[config.mk]
export PLATFORM = ihp-sg13g2
export DESIGN_NAME = logic_unit_sliced
export DESIGN_NICKNAME = d
export VERILOG_FILES = /design/src/rtl/logic_unit_sliced.sv
export SDC_FILE = /design/constraint.sdc
export NUM_CORES = 1
export LEC_CHECK = 0
export BUFFER_PORTS_ARGS = -buffer_cell sg13g2_buf_2
export CAP_MARGIN = 0
export CORE_AREA = 20 20 220 223
export DETAILED_ROUTE_END_ITERATION = 10
export DIE_AREA = 0 0 240 243
export HOLD_SLACK_MARGIN = 0.05
export PLACE_DENSITY = 0.45
export REMOVE_ABC_BUFFERS = 1
export SETUP_SLACK_MARGIN = 0.4
export SYNTH_ARGS = -nofsm -noshare
export SYNTH_HDL_FRONTEND = slang
export SYNTH_SLANG_ARGS = --single-unit
[constraint.sdc]
create_clock -name clk -period 1.5 [get_ports clk]
set_input_delay 0.075 -clock clk [delete_from_list [all_inputs] [get_ports clk]]
set_output_delay 0.075 -clock clk [all_outputs]
set_load 0.005 [all_outputs]
[src/rtl/logic_unit_sliced.sv]
// logic_unit_sliced: WIDTH-bit bitwise AND/OR/XOR/NOR evaluated SLICE bits per
// clock behind valid/ready handshakes on both the input and the result side.
// Optional macro LOGIC_UNIT_ZERO_FLAG_EN adds a registered 'zero' result flag.
module logic_unit_sliced #(
    parameter int unsigned WIDTH = 32,
    parameter int unsigned SLICE = 8
) (
    input  logic             clk,
    input  logic             rst_n,
    input  logic             in_valid,
    output logic             in_ready,
    input  logic [WIDTH-1:0] inpA,
    input  logic [WIDTH-1:0] inpB,
    input  logic [1:0]       op,
    output logic             out_valid,
    input  logic             out_ready,
    output logic [WIDTH-1:0] result
`ifdef LOGIC_UNIT_ZERO_FLAG_EN
    ,
    output logic             zero
`endif
);

    localparam int unsigned NSLICE = WIDTH / SLICE;
    localparam int unsigned CW     = (NSLICE > 1) ? $clog2(NSLICE) : 1;
    localparam logic [CW-1:0] LAST_CNT = CW'(NSLICE - 1);

    if ((WIDTH % SLICE) != 0) begin : g_bad_cfg
        $error("logic_unit_sliced: WIDTH must be an integer multiple of SLICE");
    end

    typedef enum logic [1:0] {
        IDLE = 2'd0,
        RUN  = 2'd1,
        DONE = 2'd2
    } state_t;

    state_t           state;
    logic [WIDTH-1:0] a_reg;
    logic [WIDTH-1:0] b_reg;
    logic [1:0]       op_reg;
    logic [CW-1:0]    cnt;

    logic [SLICE-1:0] a_sl;
    logic [SLICE-1:0] b_sl;
    logic [SLICE-1:0] f_sl;
    logic [WIDTH-1:0] res_next;

    assign in_ready  = (state == IDLE);
    assign out_valid = (state == DONE);

    // Select the current operand slice, apply the op, and form the result with that slice merged in
    always_comb begin
        a_sl     = a_reg[32'(cnt) * SLICE +: SLICE];
        b_sl     = b_reg[32'(cnt) * SLICE +: SLICE];
        f_sl     = '0;
        case (op_reg)
            2'b00:   f_sl = a_sl & b_sl;
            2'b01:   f_sl = a_sl | b_sl;
            2'b10:   f_sl = a_sl ^ b_sl;
            default: f_sl = ~(a_sl | b_sl);
        endcase
        res_next = result;
        res_next[32'(cnt) * SLICE +: SLICE] = f_sl;
    end

    // Handshake FSM: capture in IDLE, one slice per RUN edge, hold result in DONE
    always_ff @(posedge clk or negedge rst_n) begin
        if (!rst_n) begin
            state  <= IDLE;
            a_reg  <= '0;
            b_reg  <= '0;
            op_reg <= '0;
            cnt    <= '0;
            result <= '0;
`ifdef LOGIC_UNIT_ZERO_FLAG_EN
            zero   <= 1'b0;
`endif
        end else begin
            case (state)
                IDLE: begin
                    if (in_valid) begin
                        a_reg  <= inpA;
                        b_reg  <= inpB;
                        op_reg <= op;
                        cnt    <= '0;
                        state  <= RUN;
                    end
                end
                RUN: begin
                    result <= res_next;
                    if (cnt == LAST_CNT) begin
                        cnt   <= '0;
                        state <= DONE;
`ifdef LOGIC_UNIT_ZERO_FLAG_EN
                        // Flag is taken from the merged value, not the stale register
                        zero  <= ~|res_next;
`endif
                    end else begin
                        cnt <= cnt + 1'b1;
                    end
                end
                DONE: begin
                    if (out_ready) begin
                        state <= IDLE;
                    end
                end
                default: state <= IDLE;
            endcase
        end
    end

endmodule

==> results of run 1 <==
-- area by class of cell --
type / count / share of cell area, %
clock inverter: 10 / 0.405
timing repair buffer: 310 / 24.8
sequential: 102 / 37.2
inverter: 3 / 0.135
clock buffer: 17 / 5.57
multi-input combinational: 314 / 31.9
-- how the worst max path moves through the flow --
stage,slack (ns),end
6_report,0.30,result[31]
3_5_place_dp,0.18,result[19]
2_1_floorplan,-0.69,a_reg[0]
4_1_cts,0.32,result[3]
3_3_place_gp,0.22,result[18]
5_1_grt,0.22,result[7]
-- per-layer routing --
layer   track usage, %  vias to the layer above  routed length (um)
Metal1               -                     2431                   -
Metal2            14.0                     2282               12400
Metal3            10.2                      245               12600
Metal4           0.482                       10                1550
Metal5               0                        -                  88
-- metrics by stage --
| stage | hold slack (ns) | util, % | power [mW] |
|---|---|---|---|
| global placement | 0.269 | 27.4 | 10.8 |
| finish | 0.0799 | 34.3 | 14.8 |
| CTS | 0.0635 | 33.9 | 14.5 |
| floorplan | 0.172 | - | 9.29 |
| global route | 0.0766 | 34.3 | 15.5 |
| detailed placement | 0.268 | 27.4 | 10.9 |
-- cell usage in the layout (no fill, tap or decap) --
cell type      synthesis  final
buf_2                 18    144
dfrbpq_1             102     99
buf_1                  4     81
dlygate4sd3_1          0     67
mux2_1                66     66
a22oi_1               65     65
o21ai_1               35     35
nand2_1               37     35
nand4_1               32     32
buf_16                 3     17
mux4_1                16     16
nor2b_2                0     15
inv_1                  2     12
buf_4                  9     11
nor2_2                 0      8
nor3_2                 8      8
and2_2                 0      8
nor4_2                 8      8
buf_8                  9      7
nand2b_1               4      4
nand2_2                1      3
dfrbpq_2               0      3
nor2_1                10      2
nand2b_2               2      2
nor2b_1               17      2
or2_1                  1      1
nand3b_1               1      1
inv_2                  1      1
or3_2                  1      1
and2_1                 9      1
a21oi_1                1      1
-- timing repair --
item,4_1_cts,5_1_grt
endpoints found under the setup margin,79,79
hold endpoints to repair,67,0
gates resized for setup,65,18
hold buffers,67,0
pin swaps,42,40
setup buffers,54,12
-- worst max-delay path: cells and delay by family (launching register included) --
| kind | cells | cell delay (ns) |
|---|---|---|
| AOI/OAI and AO/OA | 1 | 0.10 |
| DFF | 1 | 0.24 |
| and+or+nand+nor | 2 | 0.18 |
| buffers and inverters | 2 | 0.24 |
| muxes | 1 | 0.31 |
-- power by group --
part           internal (mW)  total, mW  switching, mW
combinational           3.14       6.15           3.02
clock                   1.62       2.45          0.831
sequential              5.56       6.15          0.588
total                   10.3       14.8           4.44
-- cells by family (layout without fill, tap and decap cells) --
group	after synthesis	in the layout	synth area share, %
simple gates	131	131	13.6
compound gates	101	101	10.5
mux	82	82	18.3
buf+inv	46	340	6.99
flops	102	102	50.6
==> Implementation_results.wiki, run 1 <==
{| class="wikitable"
! Metric !! Value
|-
| FF-to-FF End || result[31]
|-
| Slew margin rel. || 90.5%
|-
| Clock input transition at the sequential cells of the worst setup and hold paths || 0.03 ns
|-
| Pin count of the biggest net entering global routing || 17
|-
| Inserted Diodes || 0
|-
| Number of max-fanout violations in the final report || 1
|-
| Register area share after synthesis || 50.6%
|-
| Status || finished with violations
|-
| Worst path arrival time || 1.38 ns
|-
| Initial core utilization || 25.1%
|-
| Total negative slack for setup checks || 0 ns
|-
| Number of violations reported at the end of detailed-routing iteration 0 || 299
|-
| Number of nets at the end of the flow || 818
|-
| Top cell type's share of synthesized area || 50.6%
|-
| H-tree depth || 4
|-
| Worst min-delay path startpoint || in_valid
|-
| Slowest cell on the critical path || mux4_1
|-
| Cells after Synth || 462
|-
| Final antenna-violating net count || 0
|-
| Placed wire-length estimate after detailed placement || 19.3 mm
|-
| Leakage dissipation || 1720 nW
|-
| Number of design rule violations left after detail routing || 0
|-
| # Max-Cap Violations || 0
|-
| Number of clock buffers inserted by TritonCTS || 17
|-
| Worst setup skew after layout || 0.00501 ns
|-
| TritonCTS clock tree || done
|-
| Slowest Stage Delay on Critical Path || 0.31 ns
|-
| Failing checks || fanout limit
|-
| Wire length per cell after detailed routing || 35.3 um
|-
| Source-to-sink clock delay at the later pin of the worst-skew pair || 0.30 ns
|-
| Synth-to-layout area growth || 36.2%
|-
| Post-Place Worst Slack || 0.183 ns
|-
| Internal reg-to-reg setup slack || 0.30 ns
|-
| Reg-to-reg critical path startpoint || cnt[0]
|-
| Core ar. || 0.0392 mm2
|-
| Register cell area after layout || 0.00500 mm2
|-
| Share of final-layout standard cells stronger than drive strength 1 || 31.2%
|-
| Inserted tap cell count || 0
|-
| Fin worst setup slack || 0.300 ns
|-
| Leading cell types by count after synthesis || 102 x dfrbpq_1, 66 x mux2_1, 65 x a22oi_1, 37 x nand2_1, 35 x o21ai_1
|-
| Final Critical Period || 1.20 ns
|-
| Total power divided by cell area || 1100 mW/mm2
|-
| Average via count per standard cell || 6.57
|-
| Achievable clock frequency || 833 MHz
|-
| Dominant cells by area after synthesis || dfrbpq_1 51%, mux2_1 12%, a22oi_1 7.1%, mux4_1 6.2%, nand4_1 3.5%
|-
| Number of library cell types mapped by synthesis || 26
|-
| Number of global-route vias before repair || 5258
|-
| Unrepaired setup endpoints after global routing || yes
|-
| Number of antenna violations at the first check in global routing || 0
|-
| Multi-input gate area in the final layout || 0.00429 mm2
|-
| Capture endpoint of the worst hold path || state[0]
|-
| Worst vdd rail ir drop || 13.3 mV
|-
| Cell Count Post-Placement || 596
|-
| Final cycle utilization of the critical path || 80.0%
|-
| Most instantiated flip-flop cell in the synthesis netlist || dfrbpq_1
|-
| Filler cells || 2490
|-
| Hold path cells || 3
|-
| Maximum root-to-sink buffer count || 2
|-
| GRT overflow || 0
|-
| Library cell with the largest summed area after synthesis || dfrbpq_1
|-
| Total wirelength of the detailed-routed design || 26.7 mm
|-
| WP data required || 1.68 ns
|-
| Global placement routability congestion || 0.520
|-
| Global-route wire length before repair || 39.2 mm
|-
| Synth warnings || 1
|-
| Most common cell in the synthesized netlist || dfrbpq_1
|-
| Total of flip-flops plus latches after synthesis || 102
|-
| Hold violation total from the final report || 0
|-
| Slew at the pin closest to its max-slew limit || 0.238 ns
|-
| Hold Crit Class || primary input to flop
|-
| Worst Setup End Kind || flop
|-
| Number of buffer cells added on primary ports || 103
|-
| I/O Pins || 104
|-
| Die area || 0.0583 mm2
|-
| Number of max-slew violations in the final report || 0
|-
| Total routing usage reported by global routing || 6.06%
|-
| Critical path type || flop to flop
|-
| Clock Sinks || 102
|-
| Number of placement rows || 52
|-
| Cell area after synthesis || 0.00987 mm2
|-
| Placed standard-cell area || 0.0108 mm2
|-
| Cell Chain, Critical Path || buf_8, mux4_1, buf_2, nor2_2, a22oi_1, nand4_1
|-
| Startpoint type of the worst setup path || flop
|-
| Die Span X || 240 um
|-
| Drt first pass iters || 4
|-
| Setup violations, final || 0
|-
| CP startpoint || cnt[0]
|-
| Final instance area || 0.0134 mm2
|-
| Cell Count, Final, Fillers Out || 756
|-
| Mean cell area of the mapped netlist || 21.4 um2
|-
| Y dimension of the die || 243 um
|-
| Via total after detailed routing || 4968
|-
| CTS root buf || buf_8
|-
| CP Max Fanout || 7
|-
| Number of cells on the worst reg-to-reg path || 6
|}
No activity file was read; power rests on OpenSTA's default activity.
==> run 2, diff against run 1 <==
PLACE_DENSITY = 0.46   (was 0.45)
clock period = 1.05 ns   (was 1.5 ns; I/O delays follow)
==> run 2 against run 1 <==
Against the previous run: the flow finishes with violations (fanout limit, setup timing); largest cell class unchanged; routed wire length down 0.30%; register-to-register slack worse by 0.46 ns; largest power group is now combinational cells; total power up 50%; via count up 0.28%; core utilization up 3.2 points.
==> Implementation_results.wiki, run 2 (synthesized netlist as in run 1, its figures left out) <==
{| class="wikitable"
! Metric !! Value
|-
| Total power divided by cell area || 1500 mW/mm2 (+37%)
|-
| Commonest non-fill, non-tap cell in the layout || buf_2
|-
| Number of max-slew violations in the final report || 0 (unchanged)
|-
| # Max-Cap Violations || 0 (unchanged)
|-
| Final antenna-violating net count || 0 (unchanged)
|-
| Worst setup skew after layout || 0.00772 ns (+0.00270 ns)
|-
| Sw Share || 29.0% (-1.1 points)
|-
| Startpoint type of the worst setup path || flop
|-
| Failing checks || fanout limit, setup timing
|-
| Leakage dissipation || 1680 nW (-2.4%)
|-
| Hold Crit Class || primary input to asynchronous set/reset pin
|-
| Final Core Density || 37.4% (+3.2 points)
|-
| Power after layout || 22.1 mW (+50%)
|-
| Number of violations reported at the end of detailed-routing iteration 0 || 247 (-17%)
|-
| Number of buffer cells added on primary ports || 103 (unchanged)
|-
| Number of clock buffers inserted by TritonCTS || 17 (unchanged)
|-
| Placed wire-length estimate after detailed placement || 19.8 mm (+2.4%)
|-
| Total routing usage reported by global routing || 5.96% (-0.099 points)
|-
| Pin count of the biggest net entering global routing || 17 (unchanged)
|-
| Die Span X || 240 um (unchanged)
|-
| Global-route wire length before repair || 38.7 mm (-1.2%)
|-
| Number of antenna violations at the first check in global routing || 0 (unchanged)
|-
| Source-to-sink clock delay at the later pin of the worst-skew pair || 0.30 ns (about the same)
|-
| Status || finished with violations
|-
| Placed standard-cell area || 0.0115 mm2 (+6.7%)
|-
| Fin worst setup slack || -0.163 ns (-0.463 ns)
|-
| CTS root buf || buf_8
|-
| Core ar. || 0.0392 mm2 (unchanged)
|-
| Unrepaired setup endpoints after global routing || yes
|-
| H-tree depth || 4 (unchanged)
|-
| Metal3 Routed Length || 12.2 mm (-3.0%)
|-
| Metal4 routed wirelength || 1.16 mm (-26%)
|-
| Highest metal used || Metal5
|-
| Share of final-layout standard cells stronger than drive strength 1 || 34.3% (+3.1 points)
|-
| Commonest cells after routing, fill and taps aside || 126 x buf_2, 85 x dfrbpq_1, 85 x buf_1, 68 x dlygate4sd3_1, 66 x mux2_1
|-
| Wire length per cell after detailed routing || 33.8 um (-4.2%)
|-
| Total negative slack for setup checks || -3.99 ns (-3.99 ns)
|-
| Metal2 wire length || 13.2 mm (+6.0%)
|-
| Critical path type || flop to flop
|-
| WP data required || 1.22 ns (-0.46 ns)
|-
| Number of max-fanout violations in the final report || 1 (unchanged)
|-
| Synth-to-layout area growth || 48.8%
|-
| Global placement routability congestion || 0.539 (+3.7%)
|-
| Slowest Stage Delay on Critical Path || 0.31 ns (about the same)
|-
| Die area || 0.0583 mm2 (unchanged)
|-
| Slew margin rel. || 90.6% (+0.12 points)
|-
| Cell Chain, Critical Path || buf_4, mux4_1, and2_2, a22oi_1, nand4_1
|-
| CP Max Fanout || 6 (-1)
|-
| Worst vdd rail ir drop || 31.1 mV (+130%)
|-
| TritonCTS clock tree || done
|-
| Y dimension of the die || 243 um (unchanged)
|-
| Internal Power || 15.7 mW (+52%)
|-
| Filler cells || 2394 (-3.9%)
|-
| Worst path arrival time || 1.38 ns (about the same)
|-
| Relative contribution of combinational cells to total power || 44.5% (+2.8 points)
|-
| Average via count per standard cell || 6.33 (-3.7%)
|-
| Worst Setup End Kind || flop
|-
| Net switching component of the power || 6.40 mW (+44%)
|-
| GRT overflow || 0 (unchanged)
|-
| Via total after detailed routing || 4982 (+0.28%)
|-
| Achievable clock frequency || 824 MHz (-1.0%)
|-
| Number of global-route vias before repair || 5236 (-0.42%)
|-
| Clock Sinks || 102 (unchanged)
|-
| Final Critical Period || 1.21 ns (+0.0126 ns)
|-
| Setup violations, final || 32 (+32)
|-
| Slew at the pin closest to its max-slew limit || 0.235 ns (-0.00301 ns)
|-
| Hold violation total from the final report || 0 (unchanged)
|-
| Inserted Diodes || 0 (unchanged)
|-
| Worst hold margin || 0.103 ns (+0.0230 ns)
|-
| Final cycle utilization of the critical path || 116% (+35 points)
|-
| Flop pwr share || 39.5% (-2.2 points)
|-
| Maximum root-to-sink buffer count || 2 (unchanged)
|-
| Initial core utilization || 25.1% (unchanged)
|-
| Clock input transition at the sequential cells of the worst setup and hold paths || 0.03 ns (about the same)
|-
| I/O Pins || 104 (unchanged)
|-
| Number of nets at the end of the flow || 849 (+3.8%)
|-
| Final instance area || 0.0147 mm2 (+9.2%)
|-
| Number of design rule violations left after detail routing || 0 (unchanged)
|-
| Part of the total power dissipated in the clock network || 16.0% (-0.6 points)
|-
| Number of placement rows || 52 (unchanged)
|-
| Drt first pass iters || 4 (unchanged)
|-
| Inserted tap cell count || 0 (unchanged)
|-
| Total wirelength of the detailed-routed design || 26.6 mm (-0.30%)
|-
| Slowest cell on the critical path || mux4_1
|}
-- run 2: layout make-up --
type	instances	area (um2)	share of cell area, %
inverter	3	23.6	0.161
multi-input combinational	314	4270	29.1
sequential	102	5030	34.2
timing repair buffer	341	4570	31.1
clock inverter	10	54.4	0.371
clock buffer	17	749	5.10
-- run 2: stage by stage --
step,setup slack [ns],std cells
final,-0.163,787
after global routing,-0.232,787
after CTS,-0.145,764
after detailed placement,-0.241,639
after global placement,-0.204,639
after floorplan,-1.14,419
-- run 2: metal layers --
metal / global-route usage (%) / vias up
Metal5: 0 / -
Metal4: 0.309 / 7
Metal3: 10.1 / 201
Metal2: 13.9 / 2275
Metal1: - / 2499
-- run 2: critical path, delay by kind of cell, from the launching register on --
kind	cells	cell delay [ns]
flip-flops	1	0.24
AND/OR/NAND/NOR	2	0.27
buffers and inverters	1	0.15
multiplexers	1	0.31
AO/OA/AOI/OAI	1	0.10
-- run 2: final timing paths --
kind	startpoint	end	slack, ns	depth (start not counted)
hold / removal	rst_n	result[4]	0.10	2
hold reg to reg	a_reg[6]	a_reg[6]	0.32	1
setup reg to reg	cnt[0]	result[21]	-0.16	5
min in group clk	in_valid	b_reg[26]	0.19	5
max in group asynchronous	rst_n	a_reg[24]	0.59	3
setup / recovery	cnt[0]	result[21]	-0.16	5
-- run 2: power groups by stage --
stage / logic (mW) / clock network (mW) / registers (mW)
after global placement: 7.61 / 0 / 8.75
after global routing: 10.6 / 3.78 / 8.91
final: 9.83 / 3.53 / 8.74
after detailed placement: 7.79 / 0 / 8.75
after CTS: 8.73 / 3.63 / 8.72
after floorplan: 4.61 / 0 / 8.66
-- run 2: timing repair --
item,in CTS,in global routing
setup buffers,30,23
setup endpoints to repair,134,136
gates resized for setup,50,58
gates cloned,0,0
endpoints found under the hold margin,68,0
hold buffers,68,0
pin swaps,36,16
==> run 3, diff against run 2 <==
CAP_MARGIN = 10   (was 0)
CTS_BUF_LIST = sg13g2_buf_8   (was default)
==> run 3 against run 2 <==
Against the previous run: combinational power decreased by 5.2%; die area is the same; largest power group unchanged; critical path type unchanged; routed wire length is 0.99% lower; global-route usage is essentially flat; the flow still finishes with violations (fanout limit, setup timing).
==> Implementation_results.wiki, run 3 (synthesized netlist as in run 1, its figures left out) <==
{| class="wikitable"
! Metric !! Value
|-
| Status || finished with violations
|-
| Failing checks || fanout limit, setup timing
|-
| Y dimension of the die || 243 um (unchanged)
|-
| GRT overflow || 0 (unchanged)
|-
| Global placement routability congestion || 0.539 (unchanged)
|-
| FF-to-FF End || result[29]
|-
| Worst Setup End Kind || flop
|-
| Number of global-route vias before repair || 5171 (-1.2%)
|-
| Via total after detailed routing || 4915 (-1.3%)
|-
| Final cycle utilization of the critical path || 115% (-0.62 points)
|-
| Worst vdd rail ir drop || 20.0 mV (-36%)
|-
| Number of nets at the end of the flow || 816 (-3.9%)
|-
| # Max-Cap Violations || 0 (unchanged)
|-
| Number of antenna violations at the first check in global routing || 0 (unchanged)
|-
| Inserted Diodes || 0 (unchanged)
|-
| Clock Sinks || 102 (unchanged)
|-
| Reg-to-reg critical path startpoint || cnt[0]
|-
| CTS root buf || buf_8
|-
| Source-to-sink clock delay at the later pin of the worst-skew pair || 0.24 ns (-0.06 ns)
|-
| Die area || 0.0583 mm2 (unchanged)
|-
| Total wirelength of the detailed-routed design || 26.3 mm (-0.99%)
|-
| Worst setup skew after layout || 0.00943 ns (+0.00171 ns)
|-
| Share of final-layout standard cells stronger than drive strength 1 || 34.6% (+0.31 points)
|-
| Internal reg-to-reg setup slack || -0.16 ns (about the same)
|-
| Clock input transition at the sequential cells of the worst setup and hold paths || 0.04 ns (about the same)
|-
| Average via count per standard cell || 6.52 (+3.0%)
|-
| Crit path to || result[29]
|-
| Number of buffer cells added on primary ports || 103 (unchanged)
|-
| Number of cells on the worst reg-to-reg path || 6 (+1)
|-
| Initial core utilization || 25.1% (unchanged)
|-
| Placed standard-cell area || 0.0115 mm2 (unchanged)
|-
| Maximum root-to-sink buffer count || 2 (unchanged)
|-
| Slew at the pin closest to its max-slew limit || 0.236 ns (+0.00104 ns)
|-
| Unrepaired setup endpoints after global routing || yes
|-
| Pin count of the biggest net entering global routing || 17 (unchanged)
|-
| Number of violations reported at the end of detailed-routing iteration 0 || 269 (+8.9%)
|-
| Leakage dissipation || 1710 nW (+1.8%)
|-
| Number of design rule violations left after detail routing || 0 (unchanged)
|-
| Hold path cells || 4
|-
| Commonest cells after routing, fill and taps aside || 136 x buf_2, 92 x dfrbpq_1, 67 x dlygate4sd3_1, 66 x mux2_1, 65 x a22oi_1
|-
| Placed wire-length estimate after detailed placement || 19.8 mm (unchanged)
|-
| Synth-to-layout area growth || 40.3%
|-
| Final antenna-violating net count || 0 (unchanged)
|-
| CP Max Fanout || 6 (unchanged)
|-
| Worst path arrival time || 1.33 ns (-0.05 ns)
|-
| Total power divided by cell area || 1460 mW/mm2 (-2.7%)
|-
| Critical path type || flop to flop
|-
| Final instance area || 0.0138 mm2 (-5.7%)
|-
| Die Span X || 240 um (unchanged)
|-
| Hold violation total from the final report || 0 (unchanged)
|-
| Wire length per cell after detailed routing || 34.9 um (+3.3%)
|-
| WP data required || 1.17 ns (-0.05 ns)
|-
| Worst hold margin || 0.125 ns (+0.0225 ns)
|-
| Global-route wire length before repair || 38.5 mm (-0.45%)
|-
| Number of max-fanout violations in the final report || 1 (unchanged)
|-
| Core ar. || 0.0392 mm2 (unchanged)
|-
| Slew margin rel. || 90.6% (about the same)
|-
| Startpoint type of the worst setup path || flop
|-
| Total routing usage reported by global routing || 5.93% (-0.031 points)
|-
| H-tree depth || 4 (unchanged)
|-
| Number of max-slew violations in the final report || 0 (unchanged)
|-
| Achievable clock frequency || 829 MHz (+0.54%)
|-
| Inserted tap cell count || 0 (unchanged)
|-
| Number of placement rows || 52 (unchanged)
|-
| Setup violations, final || 32 (unchanged)
|-
| Fin worst setup slack || -0.156 ns (+0.00652 ns)
|-
| Commonest non-fill, non-tap cell in the layout || buf_2
|-
| Final Critical Period || 1.21 ns (-0.00652 ns)
|-
| Hold Crit Class || primary input to flop
|-
| CP startpoint || cnt[0]
|-
| Number of clock buffers inserted by TritonCTS || 17 (unchanged)
|-
| TritonCTS clock tree || done
|-
| I/O Pins || 104 (unchanged)
|-
| Drt first pass iters || 4 (unchanged)
|}
-- run 3: worst min path at each step --
stage,startpoint,end
floorplan,rst_n,a_reg[0]
global placement,inpA[8],a_reg[8]
detailed placement,inpA[31],a_reg[31]
CTS,in_valid,state[0]
global route,in_valid,cnt[0]
finish,in_valid,cnt[0]
-- run 3: final cells by class --
| type | count | area (um2) |
|---|---|---|
| clock inverters | 10 | 54.4 |
| inverters | 3 | 23.6 |
| repair buffers | 308 | 4090 |
| multi-input cells | 314 | 4260 |
| flip-flops and latches | 102 | 5020 |
| clock buffers | 17 | 401 |
| fillers | 2455 | 25400 |
-- run 3: repair_timing --
action                                 CTS  global route
hold buffers                            67             0
setup endpoints to repair              104           111
endpoints found under the hold margin   67             0
resized for setup                       36            51
setup buffers                           12             9
pin swaps                               36            25
-- run 3: metrics by stage --
stage	power (mW)	std cells	utilization, %	setup TNS (ns)	setup slack (ns)
after CTS	19.5	745	33.8	-3.45	-0.148
after floorplan	13.3	419	-	-95.82	-1.14
after global routing	21.4	754	35.3	-5.67	-0.207
final	20.3	754	35.3	-3.83	-0.156
after global placement	16.4	639	29.3	-5.60	-0.204
after detailed placement	16.5	639	29.3	-6.34	-0.241
-- run 3: power by group --
group          total [mW]  switching, mW  internal (mW)
Sequential           8.69          0.739           7.96
Combinational        9.32           4.31           5.01
Clock                2.25           1.04           1.21
-- run 3: per-layer routing --
layer	GRT usage, %	wire [um]	vias up
Metal5	0	83	-
Metal4	0.384	1120	11
Metal3	9.97	12200	179
Metal2	13.8	13000	2296
Metal1	-	-	2429
-- run 3: critical path, stage by stage (launching register included) --
cell	delay [ns]
dfrbpq_2	0.24
buf_2	0.11
buf_8	0.08
mux4_1	0.29
nor2_1	0.18
a22oi_1	0.13
nand4_1	0.06
